**src/rtl/instr_fetch_ctrl.sv**
```systemverilog
// Instruction fetch controller: owns the fetch PC, reads a combinational
// big-endian word memory, buffers words in a small in-order queue and hands
// {pc, instr} to decode over valid/ready. Redirects flush the queue; a bad
// fetch or redirect address parks the controller in a sticky fault state.
module instr_fetch_ctrl #(
  parameter int unsigned   AW        = 8,
  parameter int unsigned   MEM_BYTES = 128,
  parameter logic [AW-1:0] RESET_PC  = '0,
  parameter int unsigned   QDEPTH    = 2
) (
  input  logic          clk,
  input  logic          rst_n,
  output logic [AW-1:0] imem_addr,
  input  logic [31:0]   imem_data,
  input  logic          redirect_valid,
  input  logic [AW-1:0] redirect_pc,
  input  logic          halt_req,
  output logic          out_valid,
  input  logic          out_ready,
  output logic [31:0]   out_instr,
  output logic [AW-1:0] out_pc,
  output logic          fault
);

  localparam int unsigned   CW   = $clog2(QDEPTH + 1);
  localparam logic [CW-1:0] QD   = CW'(QDEPTH);
  localparam int unsigned   LAST = MEM_BYTES - 4;

  typedef enum logic [1:0] {IDLE, RUN, HALT, FAULT} state_t;

  state_t        state, state_nx;
  logic [AW-1:0] fetch_pc, pc_nx;
  logic [AW-1:0] q_pc    [QDEPTH];
  logic [31:0]   q_instr [QDEPTH];
  logic [CW-1:0] count;
  logic [CW-1:0] wr_idx;
  logic          deq, enq, flush;
  logic          pc_good, tgt_good;

  // A word fetch is legal only when aligned and fully inside the memory.
  function automatic logic addr_good(input logic [AW-1:0] a);
    return (a[1:0] == 2'b00) && (32'(a) <= LAST);
  endfunction

  assign pc_good   = addr_good(fetch_pc);
  assign tgt_good  = addr_good(redirect_pc);
  assign imem_addr = fetch_pc;
  assign out_valid = (count != '0);
  assign out_pc    = q_pc[0];
  assign out_instr = q_instr[0];
  assign fault     = (state == FAULT);
  assign wr_idx    = count - CW'(deq);

  // Next state, next PC and queue push/pop decisions; redirect overrides all.
  always_comb begin
    state_nx = state;
    pc_nx    = fetch_pc;
    deq      = 1'b0;
    enq      = 1'b0;
    flush    = 1'b0;
    if (state != IDLE) deq = out_valid && out_ready;
    unique case (state)
      IDLE:  state_nx = RUN;
      RUN: begin
        if (!pc_good) begin
          state_nx = FAULT;
        end else begin
          enq = (count < QD) || deq;
          if (halt_req) state_nx = HALT;
        end
      end
      HALT:  if (!halt_req) state_nx = RUN;
      FAULT: state_nx = FAULT;
      default: state_nx = IDLE;
    endcase
    if (enq) pc_nx = fetch_pc + AW'(4);
    if ((state != IDLE) && redirect_valid) begin
      flush = 1'b1;
      deq   = 1'b0;
      enq   = 1'b0;
      pc_nx = redirect_pc;
      if (!tgt_good)     state_nx = FAULT;
      else if (halt_req) state_nx = HALT;
      else               state_nx = RUN;
    end
  end

  // State and fetch PC registers.
  always_ff @(posedge clk or negedge rst_n) begin
    if (!rst_n) begin
      state    <= IDLE;
      fetch_pc <= RESET_PC;
    end else begin
      state    <= state_nx;
      fetch_pc <= pc_nx;
    end
  end

  // Shift queue with the head always in slot 0; slot 0 is left untouched when
  // the queue empties so the outputs hold the last head value.
  always_ff @(posedge clk or negedge rst_n) begin
    if (!rst_n) begin
      count <= '0;
      for (int unsigned i = 0; i < QDEPTH; i++) begin
        q_pc[i]    <= '0;
        q_instr[i] <= '0;
      end
    end else if (flush) begin
      count <= '0;
    end else begin
      count <= count + CW'(enq) - CW'(deq);
      for (int unsigned i = 0; i < QDEPTH; i++) begin
        if (enq && (CW'(i) == wr_idx)) begin
          q_pc[i]    <= fetch_pc;
          q_instr[i] <= imem_data;
        end else if (deq && (CW'(i + 1) < count)) begin
          q_pc[i]    <= q_pc[(i + 1 < QDEPTH) ? i + 1 : i];
          q_instr[i] <= q_instr[(i + 1 < QDEPTH) ? i + 1 : i];
        end
      end
    end
  end

endmodule

```
**config.mk**
```make
export PLATFORM = asap7
export DESIGN_NAME = instr_fetch_ctrl
export DESIGN_NICKNAME = d
export VERILOG_FILES = /design/src/rtl/instr_fetch_ctrl.sv
export SDC_FILE = /design/constraint.sdc
export NUM_CORES = 1
export LEC_CHECK = 0
export ABC_AREA = 1
export BUFFER_PORTS_ARGS = -buffer_cell BUFx2_ASAP7_75t_R
export CAP_MARGIN = 40
export CORE_ASPECT_RATIO = 1.5
export CORE_MARGIN = 1
export CORE_UTILIZATION = 50
export CORNER = TC
export CTS_BUF_LIST = BUFx2_ASAP7_75t_R
export DETAILED_ROUTE_END_ITERATION = 8
export GPL_TIMING_DRIVEN = 0
export PLACE_DENSITY = 0.7
export SLEW_MARGIN = 40
export SYNTH_ARGS = -nofsm -noshare
export SYNTH_HDL_FRONTEND = slang
export SYNTH_SLANG_ARGS = --single-unit
```
**constraint.sdc**
```tcl
# times in ps, capacitances in fF
create_clock -name clk -period 850 [get_ports clk]
set_input_delay 170 -clock clk [delete_from_list [all_inputs] [get_ports clk]]
set_output_delay 170 -clock clk [all_outputs]
set_load 0.5 [all_outputs]
```
==> results of run 1 <==
per-stage QoR:
step	cell area, um2	power, W	util, %
detailed placement	94.4	0.000327	60.8
finish	95.6	0.000382	61.6
global route	95.6	0.000398	61.6
global placement	93.6	0.000325	60.3
CTS	95.6	0.000385	61.6
floorplan	83.5	0.000280	-
cells by family (layout without fill, tap and decap cells):
logic type / Yosys count / in the layout / share of synthesized area, %
buf+inv: 122 / 234 / 10.7
compound gates: 73 / 73 / 10.7
flops: 92 / 92 / 43.9
simple gates: 259 / 259 / 33.8
other cells: 1 / 92 / 0.0550
xor+xnor: 4 / 4 / 0.807
synthesized netlist by cell type, types with 2 or more instances:
cell	count	area, um2
OR3x1	2	0.175
NOR2x2	34	4.96
AND2x2	9	0.787
XOR2x2	4	0.642
AOI22x1	4	0.583
BUFx2	52	3.79
NOR3x1	2	0.321
DFFASRHQNx1	92	34.9
NAND3x1	3	0.481
BUFx12f	7	1.84
INVx2	2	0.117
AND2x4	30	4.37
OAI21x1	8	0.933
AOI21x1	48	5.60
BUFx3	2	0.175
NAND2x1	83	7.26
INVx1	58	2.54
NOR2x1	92	8.05
NAND2x2	2	0.292
AO21x1	9	0.787
layout by cell type, fill, tap and decap left out, types with 2 or more instances in the layout:
cell,n
AOI22x1,4
NOR3x1,2
AOI21x1,48
NAND2x2,2
OAI21x1,8
TIEHIx1,92
AND2x4,30
INVx1,58
INVx3,3
DFFASRHQNx1,92
INVx2,3
BUFx12f,7
NOR2x2,34
NAND2x1,83
OR3x1,2
AO21x1,9
AND2x2,9
BUFx2,155
XOR2x2,4
INVx5,2
NAND3x1,3
NOR2x1,92
BUFx3,2
area by class of cell:
class	count	area, um2
Clock buffer	10	0.729
Tap cell	112	3.27
Timing Repair Buffer	96	7.65
Tie cell	92	4.02
Buffer	61	5.80
Sequential cell	92	34.9
Clock inverter	6	0.496
Multi-Input combinational cell	336	36.0
Inverter	61	2.73
Fill cell	859	59.5
final timing paths:
kind                              start            end  cells after the start
max reg2reg                    state[1]    q_instr[13]                     10
min in group asynchronous         rst_n   out_instr[7]                      1
min reg2reg                     q_pc[1]        q_pc[1]                      1
max in group asynchronous         rst_n  out_instr[30]                      3
min                             q_pc[1]        q_pc[1]                      1
max                        imem_addr[4]   imem_addr[4]                      2
sequential cells by signal, summed over array words and instances, names as in the netlist:
| name | count |
|---|---|
| q_pc | 8 |
| q_instr | 32 |
| imem_addr | 8 |
| count | 2 |
| state | 2 |
| out_instr | 32 |
| out_pc | 8 |
metal layers:
layer / GRT usage (%) / part of all wire (%) / up-vias
M4: 2.12 / 6.6 / 65
M3: 18.0 / 53 / 183
M5: 2.77 / 4.0 / 0
M6: 0 / 0 / 0
M1: - / - / 1928
M2: 16.9 / 36 / 2649
M7: 0 / 0 / -
where the power goes:
part	internal [W]	total, W	switching, W
Sequential	0.000156	0.000170	0.0000135
Combinational	0.0000812	0.000151	0.0000701
Clock	0.0000153	0.0000607	0.0000454
Total	0.000253	0.000382	0.000129
worst max-delay path, delay by kind of cell (launching register included):
kind     cells  cell delay (ps)
buf+inv      2               59
flops        1               78
==> metrics.cfg, run 1 <==
[run_status]
status = complete, no violations

[clock_tree]
hold_buffers = 0
numCtsBuffers = 9
clockBufferDepth = 2
cts.clk_slew.worst_paths_ps = 45
cts_tree = done
clock_latency_ps = 69
cts_root_buf = BUFx2
clock-sinks = 92
htreeDepth = 3
cts_resized = 0
cts_setup_buffers = 0

[worst_setup_path]
worst-path-max-fanout = 4
cp.required_ps = 680
crit_type = reg2out
reg2reg_setup_slack_ps = 505
critPathMaxStageDelay_ps = 78
slowest_stage = DFFASRHQNx1
cp_cell_sequence = INVx1 > BUFx2
arrival_ps = 207
cp-end-kind = output port
cp-start-kind = flip-flop

[logic_synthesis]
synth.distinct_cells = 28
syn_area_per_cell_um2 = 0.144
synth_cells = 551
synthFlopType = DFFASRHQNx1
ys_seq_area_share_pct = 43.9
synth_warnings = 1
synthArstFlopShare_pct = 100
synth-seq-cells = 92
syn_area_um2 = 79.5

[sta]
max_freq_mhz = 2660
period_minus_slack_ps = 377
finalClockSkew_ps = 6.70
drv_slew = 0
worstMarginPinSlew_ps = 67.2
relSlewSlack_pct = 79.0
fin_crit_sh_pct = 44.3
setup_slack_ps = 473
rsz0062_at_grt = false
fin_tns_setup_ps = 0
setup_viol = 0
finalHoldViolations = 0
fin_hold_ws_ps = 55.6

[placed_design]
dp.cells = 850
port_buffers = 94
dp.final_hpwl_um = 1060
dp_slack_ps = 408
gp_congestion = 0.522

[layout]
syn2layout_area_growth_pct = 20.3
diodes = 0
nets = 794
final_layout_size_suffix_gt1_share_pct = 34.0
stdcell_count = 866

[drt]
drt-m2-wl_um = 492
drc_errors = 0
wl_per_cell_um = 1.58
wl_um = 1360
via_count = 4825
dr_wl_m3_um = 726
ant_nets = 0
viasPerCell = 5.57
first_pass_iters = 4
drt_iter0_markers = 84
m4_length_um = 90

[worst_hold_path]
hp-class = reg2reg

[die]
core-area_um2 = 155
row_count = 56
start_util_pct = 51.2
ios = 95
die-area_um2 = 214
die_w_um = 12.3
die_h_um = 17.4

[run]
max_cap_viol_count = 0

[pwr]
irDropWorstVdd_mv = 1.46
p_per_area_mw_per_mm2 = 3990
power.leakage_nw = 78.9

[grt]
grt_max_degree = 43
grt_use_total_pct = 8.18
grt.overflow.total = 0
grt_pass1_vias = 5056
grt_pass1_wl_um = 2290

No activity file was read; power rests on OpenSTA's default activity.
==> run 2: changes to the inputs <==
==> constraint.sdc (replaced) <==
# times in ps, capacitances in fF
create_clock -name clk -period 385 [get_ports clk]
set_input_delay 77 -clock clk [delete_from_list [all_inputs] [get_ports clk]]
set_output_delay 77 -clock clk [all_outputs]
set_load 0.5 [all_outputs]
==> metrics.cfg, run 2 (same netlist as run 1, synthesis figures left out) <==
[sta]
fin_crit_sh_pct = 89.4
drv_slew = 0  ; unchanged
worstMarginPinSlew_ps = 67.2  ; -0.00719 ps
max_freq_mhz = 2910
rsz0062_at_grt = false
relSlewSlack_pct = 79.0  ; about the same
period_minus_slack_ps = 344
finalClockSkew_ps = 6.74  ; +0.0439 ps
setup_slack_ps = 40.8  ; -433 ps
setup_viol = 0  ; unchanged
finalHoldViolations = 0  ; unchanged
fin_tns_setup_ps = 0  ; unchanged

[clock_tree]
cts.clk_slew.worst_paths_ps = 48  ; +3 ps
clock-sinks = 92  ; unchanged
clockBufferDepth = 2  ; unchanged
htreeDepth = 3  ; unchanged
cts_root_buf = BUFx2
clock_latency_ps = 69  ; about the same
numCtsBuffers = 9  ; unchanged
cts_tree = done
cts_resized = 0  ; unchanged
cts_setup_buffers = 0  ; unchanged
hold_buffers = 1  ; +1

[layout]
layout_common_cells = BUFx2 (156), NOR2x1 (92), DFFASRHQNx1 (92), TIEHIx1 (92), NAND2x1 (83)
stdcell_count = 867  ; +0.12%
multiInputGateArea_um2 = 36.0  ; unchanged
diodes = 0  ; unchanged
final_common_cell = BUFx2
nets = 795  ; +0.13%
syn2layout_area_growth_pct = 20.4  ; about the same
final_layout_size_suffix_gt1_share_pct = 34.0  ; +0.087 points
regArea_um2 = 34.9  ; unchanged
fillerInstances = 858  ; -0.12%

[placed_design]
gp_congestion = 0.522  ; unchanged
port_buffers = 94  ; unchanged
dp.cells = 850  ; unchanged
dp_slack_ps = 35.7  ; -372 ps
dp.final_hpwl_um = 1060  ; unchanged

[worst_setup_path]
cp-end-kind = flip-flop
worst-path-max-fanout = 10  ; +6
cp.required_ps = 438  ; -242 ps
arrival_ps = 397  ; +191 ps
cp-start-kind = flip-flop
crit_type = reg2reg

[pwr]
p_per_area_mw_per_mm2 = 8810  ; +120%
irDropWorstVdd_mv = 3.22  ; +120%
power.leakage_nw = 79.0  ; about the same
p_total_w = 0.000843  ; +120%

[die]
die_h_um = 17.4  ; unchanged
start_util_pct = 51.2  ; unchanged
die-area_um2 = 214  ; unchanged
core-area_um2 = 155  ; unchanged
ios = 95  ; unchanged
die_w_um = 12.3  ; unchanged
row_count = 56  ; unchanged

[grt]
grt_pass1_wl_um = 2290  ; about the same
grt_pass1_vias = 5062  ; +0.12%
grt.overflow.total = 0  ; unchanged
grt_max_degree = 43  ; unchanged
grt_use_total_pct = 8.19  ; about the same

[drt]
drt_iter0_markers = 87  ; +3.6%
drt-m2-wl_um = 493  ; +0.20%
ant_nets = 0  ; unchanged
wl_per_cell_um = 1.57  ; -0.12%
wl_um = 1360  ; unchanged
m4_length_um = 88  ; -2.2%
via_count = 4837  ; +0.25%
dr_wl_m3_um = 727  ; +0.14%
drc_errors = 0  ; unchanged
viasPerCell = 5.58  ; +0.13%
first_pass_iters = 5  ; +1

[worst_hold_path]
hp-class = in2async

[run_status]
status = complete, no violations

[run]
max_cap_viol_count = 0  ; unchanged

run 2: where the power goes:
group / internal [W] / switching (W)
registers: 0.000345 / 0.0000297
clock network: 0.0000337 / 0.000100
logic: 0.000179 / 0.000155
total: 0.000558 / 0.000285
run 2: path summary, 6_finish.rpt:
kind                         startpoint       endpoint  slack [ps]  depth (start not counted)
min reg2reg                     q_pc[1]        q_pc[1]          56                          1
min in group clk           imem_data[2]   out_instr[2]          18                          3
max                            state[1]    q_instr[13]          41                         10
max in group asynchronous         rst_n  out_instr[29]         263                          4
min                               rst_n   out_instr[7]          12                          2
max reg2reg                    state[1]    q_instr[13]          41                         10
run 2: worst max-delay path: stages, from the launching register on:
cell         delay [ps]
DFFASRHQNx1          92
NAND2x1              27
NAND2x1              22
NAND2x1              27
INVx1                26
NOR2x2               31
NAND2x2              17
BUFx12f              27
BUFx12f              23
AND2x4               21
NOR2x2                9
run 2: layout make-up:
type | instances | share of cell area, %
clock buffers | 10 | 0.762
repair buffers | 97 | 8.08
tie cells | 92 | 4.21
well taps | 112 | 3.41
inverters | 61 | 2.85
plain buffers | 61 | 6.06
clock inverters | 6 | 0.518
flip-flops and latches | 92 | 36.4
multi-input cells | 336 | 37.7
run 2: stage by stage:
stage	utilization [%]	instance area [um2]	hold slack [ps]
2_1_floorplan	-	83.5	55.8
3_3_place_gp	60.3	93.6	57.4
3_5_place_dp	60.8	94.4	58.0
4_1_cts	61.7	95.7	10.7
5_1_grt	61.7	95.7	6.09
6_report	61.7	95.7	11.9
run 2: per-layer routing:
| metal | vias up | GRT usage, % | share of wire (%) |
|---|---|---|---|
| M1 | 1930 | - | - |
| M4 | 65 | 2.12 | 6.5 |
| M6 | 0 | 0 | 0 |
| M5 | 0 | 2.77 | 4.0 |
| M7 | - | 0 | 0 |
| M3 | 180 | 18.0 | 53 |
| M2 | 2662 | 16.9 | 36 |
==> run 3: changes to the inputs <==
--- a/config.mk
+++ b/config.mk
@@ -10,12 +10,12 @@
 export CAP_MARGIN = 40
 export CORE_ASPECT_RATIO = 1.5
 export CORE_MARGIN = 1
-export CORE_UTILIZATION = 50
+export CORE_UTILIZATION = 55
 export CORNER = TC
 export CTS_BUF_LIST = BUFx2_ASAP7_75t_R
 export DETAILED_ROUTE_END_ITERATION = 8
 export GPL_TIMING_DRIVEN = 0
-export PLACE_DENSITY = 0.7
+export PLACE_DENSITY = 0.76
 export SLEW_MARGIN = 40
 export SYNTH_ARGS = -nofsm -noshare
 export SYNTH_HDL_FRONTEND = slang
==> metrics.cfg, run 3 (same netlist as run 1, synthesis figures left out) <==
[drt]
m4_length_um = 96  ; +9.1%
drc_errors = 0  ; unchanged
viasPerCell = 5.75  ; +3.1%
dr_wl_m3_um = 748  ; +2.9%
drt_iter0_markers = 124  ; +43%
wl_um = 1380  ; +1.2%
wl_per_cell_um = 1.60  ; +1.8%
ant_nets = 0  ; unchanged
drt-m2-wl_um = 478  ; -3.0%
first_pass_iters = 3  ; -2
via_count = 4960  ; +2.5%

[clock_tree]
htreeDepth = 3  ; unchanged
hold_buffers = 0  ; -1
clock-sinks = 92  ; unchanged
cts_setup_buffers = 0  ; unchanged
numCtsBuffers = 9  ; unchanged
cts_resized = 0  ; unchanged
cts_root_buf = BUFx2
clock_latency_ps = 70  ; about the same
clockBufferDepth = 2  ; unchanged
cts.clk_slew.worst_paths_ps = 44  ; -4 ps
cts_tree = done

[pwr]
irDropWorstVdd_mv = 2.50  ; -22%
clkPwrFrac_pct = 15.3  ; -0.6 points
pwr-share-seq_pct = 44.8  ; +0.3 points
internal_power_w = 0.000558  ; -0.14%
pwr-share-comb_pct = 39.9  ; +0.3 points
p_switching_w = 0.000280  ; -1.7%
switching_share_pct = 33.4  ; -0.36 points
power.leakage_nw = 78.5  ; -0.54%
p_per_area_mw_per_mm2 = 8790  ; -0.29%

[sta]
setup_viol = 0  ; unchanged
max_freq_mhz = 2870  ; -1.1%
worstMarginPinSlew_ps = 77.5  ; +10.4 ps
fin_hold_ws_ps = 4.81  ; -7.11 ps
period_minus_slack_ps = 348  ; +3.88 ps
relSlewSlack_pct = 75.8  ; -3.2 points
fin_crit_sh_pct = 90.4  ; +1.0 points
finalClockSkew_ps = 8.55  ; +1.81 ps
finalHoldViolations = 0  ; unchanged
drv_slew = 0  ; unchanged
rsz0062_at_grt = false
fin_tns_setup_ps = 0  ; unchanged

[grt]
grt.overflow.total = 0  ; unchanged
grt_use_total_pct = 8.91  ; +0.72 points
grt_pass1_vias = 5166  ; +2.1%
grt_pass1_wl_um = 2320  ; +1.2%
grt_max_degree = 37  ; -14%

[worst_setup_path]
r2r_end = q_instr[24]
worst-path-max-fanout = 10  ; unchanged
cp.required_ps = 439  ; about the same
r2r_start = state[0]
slowest_stage = DFFASRHQNx1
ff2ff_path_depth = 10  ; unchanged
cpMostUsedCell = NAND2x1
cp-end-kind = flip-flop
arrival_ps = 402  ; +4 ps
cp-start-kind = flip-flop
reg2reg_setup_slack_ps = 37  ; -4 ps
critPathMaxStageDelay_ps = 88  ; -4 ps
crit_type = reg2reg
cp_cell_sequence = NAND2x1 > NAND2x1 > NAND2x1 > INVx1 > NOR2x2 > NAND2x2 > BUFx12f > BUFx12f > AND2x4 > NOR2x2

[layout]
layout_common_cells = BUFx2 (156), NOR2x1 (92), DFFASRHQNx1 (92), TIEHIx1 (92), NAND2x1 (83)
final_common_cell = BUFx2
diodes = 0  ; unchanged
syn2layout_area_growth_pct = 19.9
nets = 794  ; -0.13%
post-route-util_pct = 66.9  ; +5.2 points
final_layout_size_suffix_gt1_share_pct = 34.0  ; -0.087 points

[die]
die-area_um2 = 198  ; -7.9%
row_count = 54  ; -3.6%
die_h_um = 16.7  ; -4.1%
ios = 95  ; unchanged
die_w_um = 11.8  ; -3.9%
core-area_um2 = 143  ; -8.1%
start_util_pct = 55.8  ; +4.5 points

[placed_design]
dp.final_hpwl_um = 1080  ; +2.3%
port_buffers = 94  ; unchanged
gp_congestion = 0.532  ; +1.9%

[worst_hold_path]
hp-class = in2async

[run_status]
status = complete, no violations

[run]
max_cap_viol_count = 0  ; unchanged

## run 3: worst max path at each step
| stage | from | cells past startpoint | endpoint |
|---|---|---|---|
| 6_report | state[0] | 10 | q_instr[24] |
| 3_3_place_gp | redirect_valid | 11 | q_instr[27] |
| 5_1_grt | state[1] | 10 | q_instr[12] |
| 2_1_floorplan | state[0] | 10 | q_pc[6] |
| 4_1_cts | state[0] | 10 | q_instr[12] |
| 3_5_place_dp | redirect_valid | 11 | q_instr[12] |
## run 3: metal layers
layer | vias to the layer above | share of wire (%) | GRT usage [%]
M7 | - | 0 | 0
M5 | 2 | 4.1 | 3.23
M3 | 230 | 54 | 19.8
M2 | 2740 | 35 | 17.9
M4 | 60 | 7.0 | 2.31
M1 | 1928 | - | -
M6 | 0 | 0 | 0
## run 3: stage by stage
step / setup slack [ps] / power [W] / area (um2) / instances
final: 36.9 / 0.000838 / 95.3 / 862
after global routing: 30.6 / 0.000870 / 95.3 / 862
after CTS: 43.4 / 0.000844 / 95.3 / 862
after detailed placement: 34.1 / 0.000722 / 94.2 / 846
after global placement: 38.6 / 0.000715 / 93.5 / 844
after floorplan: 78.3 / 0.000619 / 83.5 / 642
## run 3: area by class of cell
| class | count | area [um2] |
|---|---|---|
| Timing Repair Buffer | 96 | 7.54 |
| Fill cell | 761 | 47.2 |
| Tap cell | 108 | 3.15 |
| Buffer | 61 | 5.80 |
| Inverter | 61 | 2.73 |
| Tie cell | 92 | 4.02 |
| Clock inverter | 5 | 0.350 |
| Multi-Input combinational cell | 336 | 36.0 |
| Sequential cell | 92 | 34.9 |
| Clock buffer | 11 | 0.802 |
## run 3: power groups by stage
stage	registers (W)	logic (W)	clock network [W]
5_1_grt	0.000379	0.000353	0.000138
2_1_floorplan	0.000382	0.000237	0
3_5_place_dp	0.000386	0.000335	0
4_1_cts	0.000376	0.000338	0.000130
6_report	0.000376	0.000334	0.000128
3_3_place_gp	0.000386	0.000329	0
## run 3: critical path, delay by kind of cell, from the launching register on
family                 cells  cell delay, ps
DFF                        1              88
and+or+nand+nor            7             159
buffers and inverters      3              75
